<file path="src/rtl/lsu_queue_pkg.sv">
// Shared constants and the queue entry type for the load/store queue.
package lsu_queue_pkg;

  localparam int ROB_ENTRIES = 32;
  localparam int ROB_IDX_W   = $clog2(ROB_ENTRIES);
  localparam int LSQ_ENTRIES = 8;
  localparam int LSQ_PTR_W   = $clog2(LSQ_ENTRIES);
  localparam int LSQ_CNT_W   = LSQ_PTR_W + 1;

  typedef struct packed {
    logic                 wr_rd;
    logic [31:0]          addr;
    logic [31:0]          data;
    logic [ROB_IDX_W-1:0] rob_idx;
  } lsq_entry_t;

endpackage

</file>
<file path="src/rtl/lsu_queue_flush_scan.sv">
// Priority scan from head: how many entries survive a flush (up to and including
// the cmt_cnt-th store) and the tail index just past them.
module lsq_flush_scan #(
  parameter  int ENTRIES = 8,
  localparam int PTR_W   = $clog2(ENTRIES),
  localparam int CNT_W   = PTR_W + 1
) (
  input  logic [PTR_W-1:0]   head_i,
  input  logic [CNT_W-1:0]   count_i,
  input  logic [CNT_W-1:0]   cmt_cnt_i,
  input  logic [ENTRIES-1:0] wr_rd_i,
  output logic [CNT_W-1:0]   retain_o,
  output logic [PTR_W-1:0]   tail_o
);

  logic [CNT_W-1:0] seen_s;
  logic [CNT_W-1:0] retain_s;
  logic             found_s;
  logic [PTR_W-1:0] idx_s;

  // Walk occupied slots oldest-first; a zero commit count never matches, so nothing is kept.
  always_comb begin
    seen_s   = {CNT_W{1'b0}};
    retain_s = {CNT_W{1'b0}};
    found_s  = 1'b0;
    idx_s    = head_i;
    for (int i = 0; i < ENTRIES; i++) begin
      idx_s = head_i + PTR_W'(i);
      if ((CNT_W'(i) < count_i) && !found_s && wr_rd_i[idx_s]) begin
        seen_s = seen_s + CNT_W'(1);
        if (seen_s == cmt_cnt_i) begin
          found_s  = 1'b1;
          retain_s = CNT_W'(i + 1);
        end else begin
          found_s  = found_s;
        end
      end else begin
        seen_s = seen_s;
      end
    end
    retain_o = retain_s;
    tail_o   = head_i + retain_s[PTR_W-1:0];
  end

endmodule

</file>
<file path="src/rtl/lsu_queue.sv">
// In-order load/store queue feeding cache_controller; stores wait for ROB commit.
// Optional same-cycle load bypass on an empty queue: define LSQ_BYPASS_EN.
module lsu_queue #(
  parameter int LSQ_ENTRIES = lsu_queue_pkg::LSQ_ENTRIES
) (
  input  logic                                clk_i,
  input  logic                                rst_i,
  input  logic                                flush_i,
  input  logic                                agu_vld_i,
  output logic                                agu_rdy_o,
  input  logic                                agu_wr_rd_i,
  input  logic [31:0]                         agu_addr_i,
  input  logic [31:0]                         agu_data_i,
  input  logic [lsu_queue_pkg::ROB_IDX_W-1:0] agu_rob_idx_i,
  input  logic                                rob_st_cmt_i,
  input  logic                                cache_busy_i,
  output logic                                lsu_req_vld_o,
  output logic                                lsu_req_wr_rd_o,
  output logic [31:0]                         lsu_req_addr_o,
  output logic [31:0]                         lsu_req_data_o,
  output logic [lsu_queue_pkg::ROB_IDX_W-1:0] lsu_req_rob_idx_o,
  output logic                                lsq_full_o,
  output logic                                lsq_empty_o
);

  import lsu_queue_pkg::*;

  localparam int PTR_W = $clog2(LSQ_ENTRIES);
  localparam int CNT_W = PTR_W + 1;
  localparam logic [CNT_W-1:0] FULL_CNT = CNT_W'(LSQ_ENTRIES);

  logic [PTR_W-1:0]       head_r, tail_r;
  logic [CNT_W-1:0]       count_r, cmt_cnt_r;
  logic [LSQ_ENTRIES-1:0] valid_r;
  lsq_entry_t             mem_r [LSQ_ENTRIES];

  lsq_entry_t             head_ent_s, agu_ent_s, req_s;
  logic                   full_s, agu_rdy_s, head_vld_s, fire_s, enq_s, byp_s;
  logic [PTR_W-1:0]       head_post_s, tail_n_s, scan_tail_s, off_s;
  logic [CNT_W-1:0]       count_post_s, cmt_post_s, count_n_s, retain_s;
  logic [LSQ_ENTRIES-1:0] valid_n_s, wr_vec_s;

  assign head_ent_s = mem_r[head_r];
  assign agu_ent_s  = '{wr_rd: agu_wr_rd_i, addr: agu_addr_i, data: agu_data_i, rob_idx: agu_rob_idx_i};
  assign full_s     = (count_r == FULL_CNT);
  assign agu_rdy_s  = rst_i && !full_s && !flush_i;
  assign head_vld_s = rst_i && (count_r != {CNT_W{1'b0}}) && valid_r[head_r] &&
                      (!head_ent_s.wr_rd || (cmt_cnt_r != {CNT_W{1'b0}}));
  assign fire_s     = head_vld_s && !cache_busy_i;

`ifdef LSQ_BYPASS_EN
  assign byp_s = rst_i && (count_r == {CNT_W{1'b0}}) && agu_vld_i && !agu_wr_rd_i &&
                 !cache_busy_i && !flush_i;
`else
  assign byp_s = 1'b0;
`endif

  // A bypassed load goes straight to the cache and never occupies a slot.
  assign enq_s = agu_vld_i && agu_rdy_s && !byp_s;

  // Store-direction bits of every slot, for the flush scan.
  always_comb begin
    wr_vec_s = {LSQ_ENTRIES{1'b0}};
    for (int j = 0; j < LSQ_ENTRIES; j++) begin
      wr_vec_s[j] = mem_r[j].wr_rd;
    end
  end

  // Queue state after this cycle's issue, which the flush boundary is measured from.
  always_comb begin
    head_post_s  = head_r;
    count_post_s = count_r;
    cmt_post_s   = cmt_cnt_r;
    if (fire_s) begin
      head_post_s  = head_r + PTR_W'(1);
      count_post_s = count_r - CNT_W'(1);
      if (head_ent_s.wr_rd) begin
        cmt_post_s = cmt_cnt_r - CNT_W'(1);
      end else begin
        cmt_post_s = cmt_cnt_r;
      end
    end else begin
      head_post_s = head_r;
    end
    if (rob_st_cmt_i) begin
      cmt_post_s = cmt_post_s + CNT_W'(1);
    end else begin
      cmt_post_s = cmt_post_s;
    end
  end

  lsq_flush_scan #(.ENTRIES(LSQ_ENTRIES)) u_flush_scan (
    .head_i    (head_post_s),
    .count_i   (count_post_s),
    .cmt_cnt_i (cmt_post_s),
    .wr_rd_i   (wr_vec_s),
    .retain_o  (retain_s),
    .tail_o    (scan_tail_s)
  );

  // Next tail, occupancy and slot-valid bits, either after a flush or a normal enqueue.
  always_comb begin
    valid_n_s = valid_r;
    off_s     = {PTR_W{1'b0}};
    if (fire_s) begin
      valid_n_s[head_r] = 1'b0;
    end else begin
      valid_n_s = valid_r;
    end
    if (flush_i) begin
      count_n_s = retain_s;
      tail_n_s  = scan_tail_s;
      for (int j = 0; j < LSQ_ENTRIES; j++) begin
        off_s        = PTR_W'(j) - head_post_s;
        valid_n_s[j] = ({1'b0, off_s} < retain_s);
      end
    end else if (enq_s) begin
      count_n_s         = count_post_s + CNT_W'(1);
      tail_n_s          = tail_r + PTR_W'(1);
      valid_n_s[tail_r] = 1'b1;
    end else begin
      count_n_s = count_post_s;
      tail_n_s  = tail_r;
    end
  end

  // Pointer, counter and valid-bit registers.
  always_ff @(posedge clk_i) begin
    if (!rst_i) begin
      head_r    <= {PTR_W{1'b0}};
      tail_r    <= {PTR_W{1'b0}};
      count_r   <= {CNT_W{1'b0}};
      cmt_cnt_r <= {CNT_W{1'b0}};
      valid_r   <= {LSQ_ENTRIES{1'b0}};
    end else begin
      head_r    <= head_post_s;
      tail_r    <= tail_n_s;
      count_r   <= count_n_s;
      cmt_cnt_r <= cmt_post_s;
      valid_r   <= valid_n_s;
    end
  end

  // Entry payload storage; contents are only trusted through the valid bits.
  always_ff @(posedge clk_i) begin
    if (enq_s) begin
      mem_r[tail_r] <= agu_ent_s;
    end
  end

  // Request mux: bypassed AGU load, head entry, or all-zero when idle.
  always_comb begin
    if (byp_s) begin
      req_s = agu_ent_s;
    end else if (head_vld_s) begin
      req_s = head_ent_s;
    end else begin
      req_s = '0;
    end
  end

  assign agu_rdy_o         = agu_rdy_s;
  assign lsu_req_vld_o     = head_vld_s || byp_s;
  assign lsu_req_wr_rd_o   = req_s.wr_rd;
  assign lsu_req_addr_o    = req_s.addr;
  assign lsu_req_data_o    = req_s.data;
  assign lsu_req_rob_idx_o = req_s.rob_idx;
  assign lsq_full_o        = full_s;
  assign lsq_empty_o       = (count_r == {CNT_W{1'b0}});

endmodule

</file>
<file path="config.mk">
export PLATFORM = asap7
export DESIGN_NAME = lsu_queue
export DESIGN_NICKNAME = d
export VERILOG_FILES = /design/src/rtl/lsu_queue_pkg.sv /design/src/rtl/lsu_queue_flush_scan.sv /design/src/rtl/lsu_queue.sv
export SDC_FILE = /design/constraint.sdc
export NUM_CORES = 1
export LEC_CHECK = 0
export ABC_AREA = 1
export BUFFER_PORTS_ARGS = -buffer_cell BUFx2_ASAP7_75t_R
export CAP_MARGIN = 0
export CORE_ASPECT_RATIO = 0.9
export CORE_MARGIN = 1.5
export CORE_UTILIZATION = 57
export CORNER = BC
export DETAILED_ROUTE_END_ITERATION = 10
export PLACE_DENSITY = 0.86
export SETUP_SLACK_MARGIN = 15.0
export SYNTH_ARGS = -nofsm -noshare
export SYNTH_HDL_FRONTEND = slang
export SYNTH_SLANG_ARGS = --single-unit
</file>
<file path="constraint.sdc">
# times in ps, capacitances in fF
create_clock -name clk_i -period 812 [get_ports clk_i]
set_input_delay 40.6 -clock clk_i [delete_from_list [all_inputs] [get_ports clk_i]]
set_output_delay 40.6 -clock clk_i [all_outputs]
set_load 1 [all_outputs]
</file>
<file path="asap7_excerpts/config.mk">
# From asap7/config.mk (excerpt)
# The design's config.mk overrides what is set with ?=.
export DONT_USE_CELLS          = *x1p*_ASAP7* *xp*_ASAP7*
export DONT_USE_CELLS          += SDF* ICG*
export PLACE_DENSITY ?= 0.60
export MIN_ROUTING_LAYER       ?= M2
export MIN_CLK_ROUTING_LAYER   ?= M4
export MAX_ROUTING_LAYER       ?= M7
</file>
<file path="asap7_excerpts/tech.lef">
# From asap7/lef/asap7_tech_1x_201209.lef (excerpt)
LAYER M2
  TYPE ROUTING ;
  DIRECTION HORIZONTAL ;
  WIDTH 0.018 ;
  PITCH 0.045 0.036 ;
END M2
LAYER M3
  TYPE ROUTING ;
  DIRECTION VERTICAL ;
  PITCH 0.036 ;
  WIDTH 0.018 ;
END M3
LAYER M4
  TYPE ROUTING ;
  DIRECTION HORIZONTAL ;
  PITCH 0.048 ;
  WIDTH 0.024 ;
END M4
LAYER M5
  TYPE ROUTING ;
  DIRECTION VERTICAL ;
  PITCH 0.048 ;
  WIDTH 0.024 ;
END M5
LAYER M6
  TYPE ROUTING ;
  DIRECTION HORIZONTAL ;
  PITCH 0.064 ;
  WIDTH 0.032 ;
END M6
LAYER M7
  TYPE ROUTING ;
  DIRECTION VERTICAL ;
  PITCH 0.064 ;
  WIDTH 0.032 ;
  TYPE ROUTING ;
  DIRECTION VERTICAL ;
END M7
# From asap7/lef/asap7sc7p5t_28_R_1x_220121a.lef (excerpt)
SITE asap7sc7p5t
  CLASS CORE ;
  SIZE 0.054 BY 0.270 ;
END asap7sc7p5t
</file>
<file path="asap7_excerpts/setRC.tcl">
# From asap7/setRC.tcl (excerpt)
# kohm/um and fF/um, for estimates until the routed wires are extracted.
set_layer_rc -layer M2 -resistance 4.62311E-02 -capacitance 1.84542E-01
set_layer_rc -layer M3 -resistance 3.63251E-02 -capacitance 1.53955E-01
set_layer_rc -layer M4 -resistance 2.03083E-02 -capacitance 1.89434E-01
set_layer_rc -layer M5 -resistance 1.93005E-02 -capacitance 1.71593E-01
set_layer_rc -layer M6 -resistance 1.18619E-02 -capacitance 1.76146E-01
set_layer_rc -layer M7 -resistance 1.25311E-02 -capacitance 1.47030E-01
set_wire_rc -signal -resistance 3.23151E-02 -capacitance 1.73323E-01
set_wire_rc -clock -resistance 5.13971E-02 -capacitance 1.44549E-01
</file>
<file path="asap7_excerpts/cells.lib">
/* Excerpt of the cell library that the flow read, with its values unchanged. It holds, for a
   selection of cell families, the type with the most total area after synthesis of run 1. Some
   cells of the worst setup path after synthesis of run 1 are included. Some of that path's arcs
   have their delay table, in full. Where several tables fit an arc's edges, the slowest sets its
   delay; tables that set no delay on this path are left out. All files have the units and
   conditions of the first. Everything else is left out. */
/* asap7/lib/NLDM/asap7sc7p5t_AO_RVT_FF_nldm_211120.lib.gz */
library (asap7sc7p5t_AO_RVT_FF_nldm_211120) {
  delay_model : table_lookup;
  capacitive_load_unit (1,ff);
  leakage_power_unit : "1pW";
  time_unit : "1ps";
  voltage_unit : "1V";
  nom_temperature : 0;
  nom_voltage : 0.77;
  operating_conditions (PVT_0P77V_0C) {
    process : 1;
    temperature : 0;
    voltage : 0.77;
  }
  cell (AO21x1_ASAP7_75t_R) {
    area : 0.08748;
    leakage_power () {
      value : 82.0151;
    }
    pin (Y) {
      direction : output;
      function : "(A1 * A2) + (B)";
    }
    pin (A1) {
      direction : input;
      capacitance : 0.620008;
      rise_capacitance : 0.620008;
      fall_capacitance : 0.611597;
    }
    pin (A2) {
      direction : input;
      capacitance : 0.634173;
      rise_capacitance : 0.634173;
      fall_capacitance : 0.634001;
    }
    pin (B) {
      direction : input;
      capacitance : 0.634463;
      rise_capacitance : 0.626818;
      fall_capacitance : 0.634463;
    }
  }
}
/* asap7/lib/NLDM/asap7sc7p5t_SIMPLE_RVT_FF_nldm_211120.lib.gz */
library (asap7sc7p5t_SIMPLE_RVT_FF_nldm_250407) {
  lu_table_template (delay_template_7x7) {
    variable_1 : input_net_transition;
    variable_2 : total_output_net_capacitance;
  }
  cell (FAx1_ASAP7_75t_R) {
    area : 0.20412;
    pin (CON) {
      direction : output;
      function : "(!A * !B) + (!A * !CI) + (!B * !CI)";
    }
    pin (SN) {
      direction : output;
      function : "(A * B * !CI) + (A * !B * CI) + (!A * B * CI) + (!A * !B * !CI)";
      timing () {
        related_pin : "CON";
        timing_sense : negative_unate;
        timing_type : combinational_rise;
        when : "(!A * !B * CI)";
        cell_rise (delay_template_7x7) {
          index_1 ("5, 10, 20, 40, 80, 160, 320");
          index_2 ("0.72, 1.44, 2.88, 5.76, 11.52, 23.04, 46.08");
          values ( \
            "8.37064, 11.2409, 16.8314, 27.8786, 49.8797, 93.8211, 181.665", \
            "9.98035, 12.8611, 18.4918, 29.5638, 51.5913, 95.5521, 183.401", \
            "12.8218, 16.15, 21.8342, 32.9483, 55.0037, 98.9777, 186.85", \
            "16.6515, 21.0538, 28.2091, 39.7575, 61.8768, 105.893, 193.825", \
            "21.8325, 27.6352, 37.2531, 52.181, 75.6198, 119.698, 207.678", \
            "29.0808, 36.6809, 49.4258, 69.3199, 100.054, 147.357, 235.385", \
            "39.6029, 49.5919, 66.1028, 92.4013, 133.344, 195.7, 290.761" \
          );
        }
      }
    }
    pin (A) {
      direction : input;
      capacitance : 2.04328;
      rise_capacitance : 2.04328;
      fall_capacitance : 2.0414;
    }
    pin (B) {
      direction : input;
      capacitance : 2.24198;
      rise_capacitance : 2.23871;
      fall_capacitance : 2.24198;
    }
    pin (CI) {
      direction : input;
      capacitance : 1.65129;
      rise_capacitance : 1.64904;
      fall_capacitance : 1.65129;
    }
  }
  cell (NOR2x1_ASAP7_75t_R) {
    area : 0.08748;
    cell_leakage_power : 45.8729;
    leakage_power () {
      value : 45.8729;
    }
    pin (Y) {
      direction : output;
      function : "(!A * !B)";
      timing () {
        related_pin : "B";
        timing_sense : negative_unate;
        timing_type : combinational;
        cell_fall (delay_template_7x7) {
          index_1 ("5, 10, 20, 40, 80, 160, 320");
          index_2 ("0.72, 1.44, 2.88, 5.76, 11.52, 23.04, 46.08");
          values ( \
            "5.76459, 7.58798, 11.061, 17.8188, 31.1867, 57.8425, 111.108", \
            "7.09374, 9.07232, 12.5792, 19.3799, 32.7821, 59.4597, 112.744", \
            "8.81029, 11.4265, 15.6103, 22.5113, 35.9617, 62.696, 115.993", \
            "11.1162, 14.5169, 20.0074, 28.5541, 42.3803, 69.1332, 122.453", \
            "14.1667, 18.6409, 25.8586, 37.1815, 54.4579, 82.1005, 135.469", \
            "18.2503, 24.149, 33.5791, 48.4299, 71.3225, 106.142, 161.47", \
            "23.5388, 31.4111, 43.8414, 63.4648, 93.5587, 139.744, 209.659" \
          );
        }
      }
    }
    pin (A) {
      direction : input;
      capacitance : 1.08944;
      rise_capacitance : 1.05275;
      fall_capacitance : 1.08944;
    }
    pin (B) {
      direction : input;
      capacitance : 1.10419;
      rise_capacitance : 1.10419;
      fall_capacitance : 1.10223;
    }
  }
}
/* asap7/lib/NLDM/asap7sc7p5t_SEQ_RVT_FF_nldm_220123.lib */
library (asap7sc7p5t_SEQ_RVT_FF_nldm_220123) {
  cell (DFFHQNx1_ASAP7_75t_R) {
    area : 0.2916;
    leakage_power () {
      value : 150.698;
    }
    pin (QN) {
      direction : output;
      function : "IQN";
    }
    pin (CLK) {
      direction : input;
      capacitance : 0.52201;
      rise_capacitance : 0.517449;
      fall_capacitance : 0.52201;
    }
    pin (D) {
      direction : input;
      capacitance : 0.62135;
      rise_capacitance : 0.62135;
      fall_capacitance : 0.619256;
    }
    ff (IQN,IQNN) {
      clocked_on : "CLK";
      next_state : "!D";
    }
  }
}
</file>
Use of the excerpt's cells after synthesis of run 1
- cells by type (library cell ; count ; area of all instances (um^2)):
    DFFHQNx1 ; 582 ; 169.711
    AO21x1 ; 1217 ; 106.463
    NOR2x1 ; 653 ; 57.124
    FAx1 ; 2 ; 0.408
    other types (32) ; 883 ; 82.508
    all cells ; 3337 ; 416.215

Cell delays on the worst setup path before layout of run 1
Ideal clock, no wire load.
- path type: register to register
- launch clock arrival: 0.0 ps
- arcs (library cell ; timing arc ; transitions ; slew at the input (ps) ; fanout ; output load (fF) ; cell delay (ps) ; arrival at the output (ps)):
    DFFHQNx1 ; CLK -> QN ; rise -> rise ; 0.0 ; 1 ; 1.33 ; 35.1 ; 35.1
    BUFx6f ; A -> Y ; rise -> rise ; 16.7 ; 9 ; 13.88 ; 20.2 ; 55.2
    INVx5 ; A -> Y ; rise -> fall ; 17.5 ; 7 ; 9.27 ; 10.7 ; 65.9
    NOR2x2 ; B -> Y ; fall -> rise ; 13.5 ; 7 ; 6.95 ; 16.0 ; 82.0
    NAND2x1 ; B -> Y ; rise -> fall ; 25.3 ; 1 ; 1.10 ; 9.3 ; 91.3
    NOR2x1 ; B -> Y ; fall -> rise ; 12.1 ; 1 ; 1.10 ; 8.9 ; 100.2
    NOR2x1 ; B -> Y ; rise -> fall ; 11.5 ; 1 ; 1.24 ; 8.8 ; 109.0
    AOI21x1 ; A1 -> Y ; fall -> rise ; 11.5 ; 2 ; 3.66 ; 16.2 ; 125.3
    NOR3x1 ; A -> Y ; rise -> fall ; 26.9 ; 5 ; 5.09 ; 23.9 ; 149.2
    BUFx3 ; A -> Y ; fall -> fall ; 33.5 ; 10 ; 9.68 ; 27.8 ; 177.0
    AOI21x1 ; A1 -> Y ; fall -> rise ; 19.6 ; 6 ; 4.93 ; 21.4 ; 198.4
    NOR2x1 ; B -> Y ; rise -> fall ; 34.5 ; 1 ; 1.08 ; 12.1 ; 210.4
    (+18 left out) ; -- ; -- ; -- ; -- ; -- ; -- ; --
    NOR2x1 ; A -> Y ; rise -> fall ; 28.2 ; 2 ; 1.77 ; 15.6 ; 542.6
    INVx1 ; A -> Y ; fall -> rise ; 17.6 ; 2 ; 1.65 ; 11.5 ; 554.2
    AOI21x1 ; A2 -> Y ; rise -> fall ; 14.4 ; 1 ; 1.00 ; 8.2 ; 562.3
    XOR2x2 ; A -> Y ; fall -> rise ; 14.1 ; 4 ; 4.21 ; 30.7 ; 593.0
    NOR2x1 ; A -> Y ; rise -> fall ; 17.2 ; 2 ; 2.18 ; 14.2 ; 607.2
    NOR2x1 ; B -> Y ; fall -> rise ; 17.0 ; 3 ; 2.35 ; 13.9 ; 621.1
    NOR2x1 ; B -> Y ; rise -> fall ; 19.1 ; 2 ; 2.93 ; 15.4 ; 636.6
    INVx1 ; A -> Y ; fall -> rise ; 22.1 ; 1 ; 2.24 ; 14.5 ; 651.1
    FAx1 ; B -> CON ; rise -> fall ; 18.5 ; 2 ; 2.62 ; 24.0 ; 675.1
    FAx1 ; CON -> SN ; fall -> rise ; 37.7 ; 1 ; 0.49 ; 14.8 ; 689.9
    AO32x1 ; B1 -> Y ; rise -> rise ; 26.2 ; 1 ; 0.61 ; 21.8 ; 711.8
    OA21x2 ; A1 -> Y ; rise -> rise ; 9.7 ; 1 ; 0.62 ; 15.7 ; 727.5
- arrival time: 727.5 ps
- data required time: 796.9 ps
- path slack: 69.5 ps

==> impl_metrics.ini, run 1 <==
[global_route]
overflow = 0
grt_pass1_wl_mm = 13.48
grt_pass1_vias = 26230
track_usage = 0.1105
grt_max_degree = 129

[routing]
drt-total-wl_mm = 8.602
drt_pass1_iterations = 4
ant_nets = 0
dr_total_vias = 29510
remaining_drc_errors = 0
drtIter0Drc = 749
wl_per_cell_um = 2.286
viasPerCell = 7.841

[cells_and_area]
final_net_count = 3584
finalInstanceArea_sq_um = 449.0
drive_gt1_frac = 0.1758
n_antenna_cell = 0
syn2layout_area_growth_pct = 7.871

[pwr]
comb_power_share = 0.406
intPower_mw = 3.390
switching_share = 0.3383
seqPwrFrac = 0.435
p_per_area_nw_per_um2 = 11410
netSwitchingPower_mw = 1.734
power_frac_clock = 0.159
vdd_drop_max_mv = 4.488
p_leak_nw = 281.0

[synth]
yosys.area.top_type_share = 0.4077
synthTopCellsByArea = DFFHQNx1 41%, AO21x1 26%, NOR2x1 14%
netlist_area_sq_um = 416.2
synth.avg_cell_area_sq_um = 0.1247
ys_seq_area_frac = 0.4077
synth-seq-cells = 582
yosys_warnings = 1
synthDistinctLibCells = 36
syn_nets = 3415
syn_inst = 3337
async_reset_ff_frac = 0
synth_most_common_cell = AO21x1
ys.flop_type = DFFHQNx1
yosysTopAreaCell = DFFHQNx1
yosys-top-cells-count = 1217 x AO21x1, 653 x NOR2x1, 582 x DFFHQNx1

[sta]
slew_viol_final = 0
fin_hold_ws_ps = 4.082
finalSetupViolations = 0
period_minus_slack_ps = 773.8
worst_slew_pin_slew_ps = 250.1
slew_headroom = 0.2183
finalCritPeriodShare = 0.9530
rsz0062_at_grt = false
finalHoldViolCount = 0
max_freq_mhz = 1292
clock_skew_ps = 8.687

[clocking]
insertion_delay_ps = 78
clkTransAtPathRegs_ps = 19
cts_tree = built
clock_path_buffers = 3
cts-root-buf = BUFx8
htreeDepth = 1
cts_sinks = 582
cts_buffers = 29

[place]
place_congestion = 0.5758
placed_area_sq_um = 419.0
dp_hpwl_mm = 4.955
portBuffers = 149

[floorplan]
coreArea_sq_um = 722.3
die_x_um = 31.48
fp.dieH_um = 28.64
start_util = 0.5763
die_area_sq_um = 901.5
num_rows = 94
io-pin-count = 150

[job]
maxCapViolations = 0

[critical_path]
cp-start-kind = register
arrival_ps = 838
required_ps = 877
slowest_delay_ps = 49
worstSetupPathType = register to register
crit_top_cell = OAI21x1
endpoint_kind = register
worstPathMaxFanout = 22
cp_slowest_cell = DFFHQNx2

[min_path]
hp-class = input port to register

[outcome]
outcome = complete, no violations
## cell families after synthesis
kind of cell | count (synthesis) | synth area share
AOI/OAI and AO/OA | 1454 | 0.3221
and+or+nand+nor | 927 | 0.2046
DFF | 582 | 0.4077
buffers and inverters | 350 | 0.05619
xor gates and xnor gates | 20 | 0.007707
adders and majority gates | 4 | 0.001611
## routing by layer
metal,track usage,vias to the layer above,wire length (um)
M1,-,11550,-
M2,0.2795,16020,3369
M3,0.2242,1760,4151
M4,0.01455,169,867
M5,0.01804,6,212
M6,0,0,0
M7,0,-,0
## layout make-up
type / instances / area, sq um
clock buffers: 48 / 12.52
clock inverters: 4 / 0.6707
fillers: 3617 / 273.3
inverters: 97 / 4.607
multi-input cells: 2405 / 224.2
flip-flops and latches: 582 / 169.8
well taps: 236 / 6.882
repair buffers: 391 / 30.33
## critical path, delay by kind of cell (launching register included)
| kind | cells | cell delay [ps] |
|---|---|---|
| AOI/OAI and AO/OA | 12 | 183 |
| and+or+nand+nor | 16 | 243 |
| xor gates and xnor gates | 2 | 56 |
| adders and majority gates | 1 | 40 |
| DFF | 1 | 49 |
| buffers and inverters | 11 | 178 |
## power by group through the flow
stage	registers (mW)	clock network [mW]	logic, mW
after global routing	2.25	0.846	2.16
after detailed placement	2.27	0	1.93
after global placement	2.27	0	1.91
after CTS	2.23	0.818	1.98
after floorplan	2.24	0	1.79
final	2.23	0.817	2.08
## per-stage QoR
stage / setup slack (ps) / util / power [mW] / TNS (ps) / instances
6_report: 38.19 / 0.6216 / 5.124 / 0 / 3763
5_1_grt: 12.49 / 0.6216 / 5.263 / 0 / 3763
4_1_cts: 17.12 / 0.6168 / 5.027 / 0 / 3731
3_5_place_dp: -16.97 / 0.5801 / 4.197 / -32.14 / 3503
3_3_place_gp: -6.850 / 0.5801 / 4.171 / -6.850 / 3503
2_1_floorplan: 69.46 / - / 4.022 / 0 / 3337
## worst paths after layout
check                         start                     end  slack, ps  cells past startpoint
min reg2reg  mem_r[2][14]$_DFFE_PP_  mem_r[2][14]$_DFFE_PP_         49                      2
max reg2reg    head_r[1]$_SDFF_PN0_  tail_r[1]$_SDFFE_PN0P_         38                     42
min                   agu_addr_i[3]  mem_r[4][40]$_DFFE_PP_          4                      4
max            head_r[1]$_SDFF_PN0_  tail_r[1]$_SDFFE_PN0P_         38                     42
## flip-flops by register name (all words and copies together), names as in the netlist
name       flops
cmt_cnt_r      4
count_r        4
head_r         3
mem_r        560
tail_r         3
valid_r        8
## layout by cell type, fill, tap and decap left out, types with 13 or more instances in the layout
master / n
AO21x1: 1217
BUFx3: 65
DFFHQNx1: 580
AOI21x1: 146
NOR2x1: 651
NOR2x2: 13
AND3x1: 15
INVx1: 83
OAI21x1: 76
AND2x2: 92
BUFx16f: 26
BUFx2: 317
NAND3x1: 19
NOR3x1: 18
NAND2x1: 91
XOR2x2: 15
## what timing repair did
action | CTS | global route
setup endpoints to repair | 6 | 6
hold buffers | 164 | 1
gates resized for setup | 1 | 14
endpoints found under the hold margin | 566 | 7
cloned | 0 | 0
setup buffers | 12 | 31
pin swaps | 6 | 10
(Power assumes the default switching activity.)
==> run 2: changes to the inputs <==
--- a/config.mk
+++ b/config.mk
@@ -6,14 +6,14 @@
 export NUM_CORES = 1
 export LEC_CHECK = 0
 export ABC_AREA = 1
-export BUFFER_PORTS_ARGS = -buffer_cell BUFx2_ASAP7_75t_R
 export CAP_MARGIN = 0
 export CORE_ASPECT_RATIO = 0.9
 export CORE_MARGIN = 1.5
 export CORE_UTILIZATION = 57
 export CORNER = BC
 export DETAILED_ROUTE_END_ITERATION = 10
-export PLACE_DENSITY = 0.86
+export DONT_BUFFER_PORTS = 1
+export PLACE_DENSITY = 0.84
 export SETUP_SLACK_MARGIN = 15.0
 export SYNTH_ARGS = -nofsm -noshare
 export SYNTH_HDL_FRONTEND = slang
==> run 2 against run 1 <==
Effect of this change: final area increased by 1.3%; register-to-register slack got worse by 3 ps; flip-flop and latch count unchanged; largest power group unchanged; global-route usage increased by 0.52 points; sequential share of layout area decreased by 0.49 points.
==> impl_metrics.ini, run 2 (synthesis results as in run 1) <==
[outcome]
outcome = complete, no violations

[place]
dp_cells = 3359
placed_area_sq_um = 408.9
dp_hpwl_mm = 5.015
place_congestion = 0.6028
portBuffers = 0

[critical_path]
slowest_delay_ps = 64
r2r_start = head_r[0]$_SDFF_PN0_
crit_top_cell = NOR2x1
required_ps = 880
path_buf_inv = 9
r2r-end = tail_r[1]$_SDFFE_PN0P_
arrival_ps = 845
cp-start-kind = register
worstPathMaxFanout = 15
ff2ff_setup_slack_ps = 35
r2r_cells = 40
cp_slowest_cell = DFFHQNx3
endpoint_kind = register
worstSetupPathType = register to register
cp_num_cells = 40
cp_top_family = simple AND/OR/NAND/NOR gates

[sta]
tns_ps = 0
rsz0062_at_grt = false
slew_headroom = 0.08969
finalHoldViolCount = 0
finalSetupViolations = 0
slew_viol_final = 0
worst_slew_pin_slew_ps = 291.3
max_freq_mhz = 1288
finalCritPeriodShare = 0.9565
clock_skew_ps = 12.55
period_minus_slack_ps = 776.6

[clocking]
cts-root-buf = BUFx8
clkTransAtPathRegs_ps = 21
cts_sinks = 582
clock_path_buffers = 3
insertion_delay_ps = 81
htreeDepth = 1
cts_tree = built
cts_buffers = 29

[routing]
remaining_drc_errors = 0
viasPerCell = 7.798
drtIter0Drc = 677
ant_nets = 0
wl_per_cell_um = 2.370
drt_pass1_iterations = 4
drt-total-wl_mm = 9.068
dr_total_vias = 29840

[pwr]
vdd_drop_max_mv = 4.414
p_leak_nw = 286.7
p_per_area_nw_per_um2 = 11450

[floorplan]
fp.dieH_um = 28.64
start_util = 0.5763
die_area_sq_um = 901.5
die_x_um = 31.48
num_rows = 94
io-pin-count = 150
coreArea_sq_um = 722.3

[cells_and_area]
final_net_count = 3647
utilization = 0.6297
largest_registers = mem_r x560, valid_r x8
final_cells = 3826
finalInstanceArea_sq_um = 454.8
n_antenna_cell = 0
fill_cells = 3533
layout_common_cells = 1217 x AO21x1, 651 x NOR2x1, 580 x DFFHQNx1
drive_gt1_frac = 0.1905
layout_commonest_cell = AO21x1
top_register = mem_r
syn2layout_area_growth_pct = 9.280
largest_reg_flops = 560

[min_path]
worstHoldStart = flush_i
hold-path-endpoint = tail_r[2]$_SDFFE_PN0P_
min_path_cells = 4
hp-class = input port to register

[job]
maxCapViolations = 0

[global_route]
overflow = 0
track_usage = 0.1158
grt_max_degree = 137
grt_pass1_vias = 26580
grt_pass1_wl_mm = 13.95
==> run 2: changes by cell type in the layout (fill, tap and decap cells not counted), moves of 2 or more <==
| cell | change |
|---|---|
| BUFx2 | +53 |
| INVx3 | -2 |
| BUFx6f | +2 |
| BUFx24 | +4 |
| INVx6 | +2 |
| BUFx12 | -5 |
| INVx4 | +2 |
| BUFx3 | +8 |
| BUFx4f | -2 |
==> run 2: worst max path at each step <==
stage                          from                      to  slack (ps)
2_1_floorplan  head_r[1]$_SDFF_PN0_  tail_r[1]$_SDFFE_PN0P_          69
3_3_place_gp   head_r[1]$_SDFF_PN0_  tail_r[1]$_SDFFE_PN0P_        -0.4
3_5_place_dp   head_r[1]$_SDFF_PN0_  tail_r[1]$_SDFFE_PN0P_         -13
4_1_cts        head_r[1]$_SDFF_PN0_  tail_r[1]$_SDFFE_PN0P_          20
5_1_grt        head_r[0]$_SDFF_PN0_  tail_r[1]$_SDFFE_PN0P_          13
6_report       head_r[0]$_SDFF_PN0_  tail_r[1]$_SDFFE_PN0P_          35
==> run 2: timing repair <==
action | 4_1_cts | 5_1_grt
resized for setup | 5 | 11
cloned | 1 | 1
setup endpoints to repair | 4 | 5
hold buffers | 366 | 0
pin swaps | 2 | 14
setup buffers | 8 | 39
hold endpoints to repair | 580 | 0
==> run 2: routing by layer <==
layer	global-route usage	vias to the layer above	wire, um
M3	0.2387	1901	4402
M5	0.01361	0	176
M1	-	11680	-
M6	0	0	0
M4	0.02640	168	1098
M7	0	-	0
M2	0.2825	16090	3391
==> run 2: area by class of cell <==
class                   count  area (sq um)  share of cell area
well taps                 236         6.882             0.01513
flip-flops and latches    582         169.8              0.3732
clock buffers              47         13.06             0.02872
repair inverters            2        0.1750           0.0003847
inverters                  97         4.651             0.01023
clock inverters             5        0.8311            0.001827
repair buffers            452         35.14             0.07725
multi-input cells        2405         224.3              0.4932
==> run 2: power by group <==
group          internal, mW  total (mW)  switching, mW  leakage (nW)
clock                 0.463       0.850          0.387          13.5
sequential             1.91        2.23          0.323          80.4
combinational          1.08        2.13           1.05           193
total                  3.45        5.21           1.76           287
==> run 2: tightest hold or removal path, delay by kind of cell <==
family | cells | cell delay [ps]
buffers and inverters | 1 | 25
AOI/OAI and AO/OA | 3 | 27
==> run 2: stage by stage <==
| step | power (mW) | hold slack (ps) | setup slack [ps] |
|---|---|---|---|
| floorplan | 4.022 | 44.18 | 69.46 |
| global placement | 4.143 | 44.72 | -0.4133 |
| detailed placement | 4.167 | 44.85 | -13.09 |
| CTS | 5.110 | 1.835 | 20.07 |
| global route | 5.350 | 1.678 | 12.59 |
| finish | 5.209 | 5.840 | 35.36 |
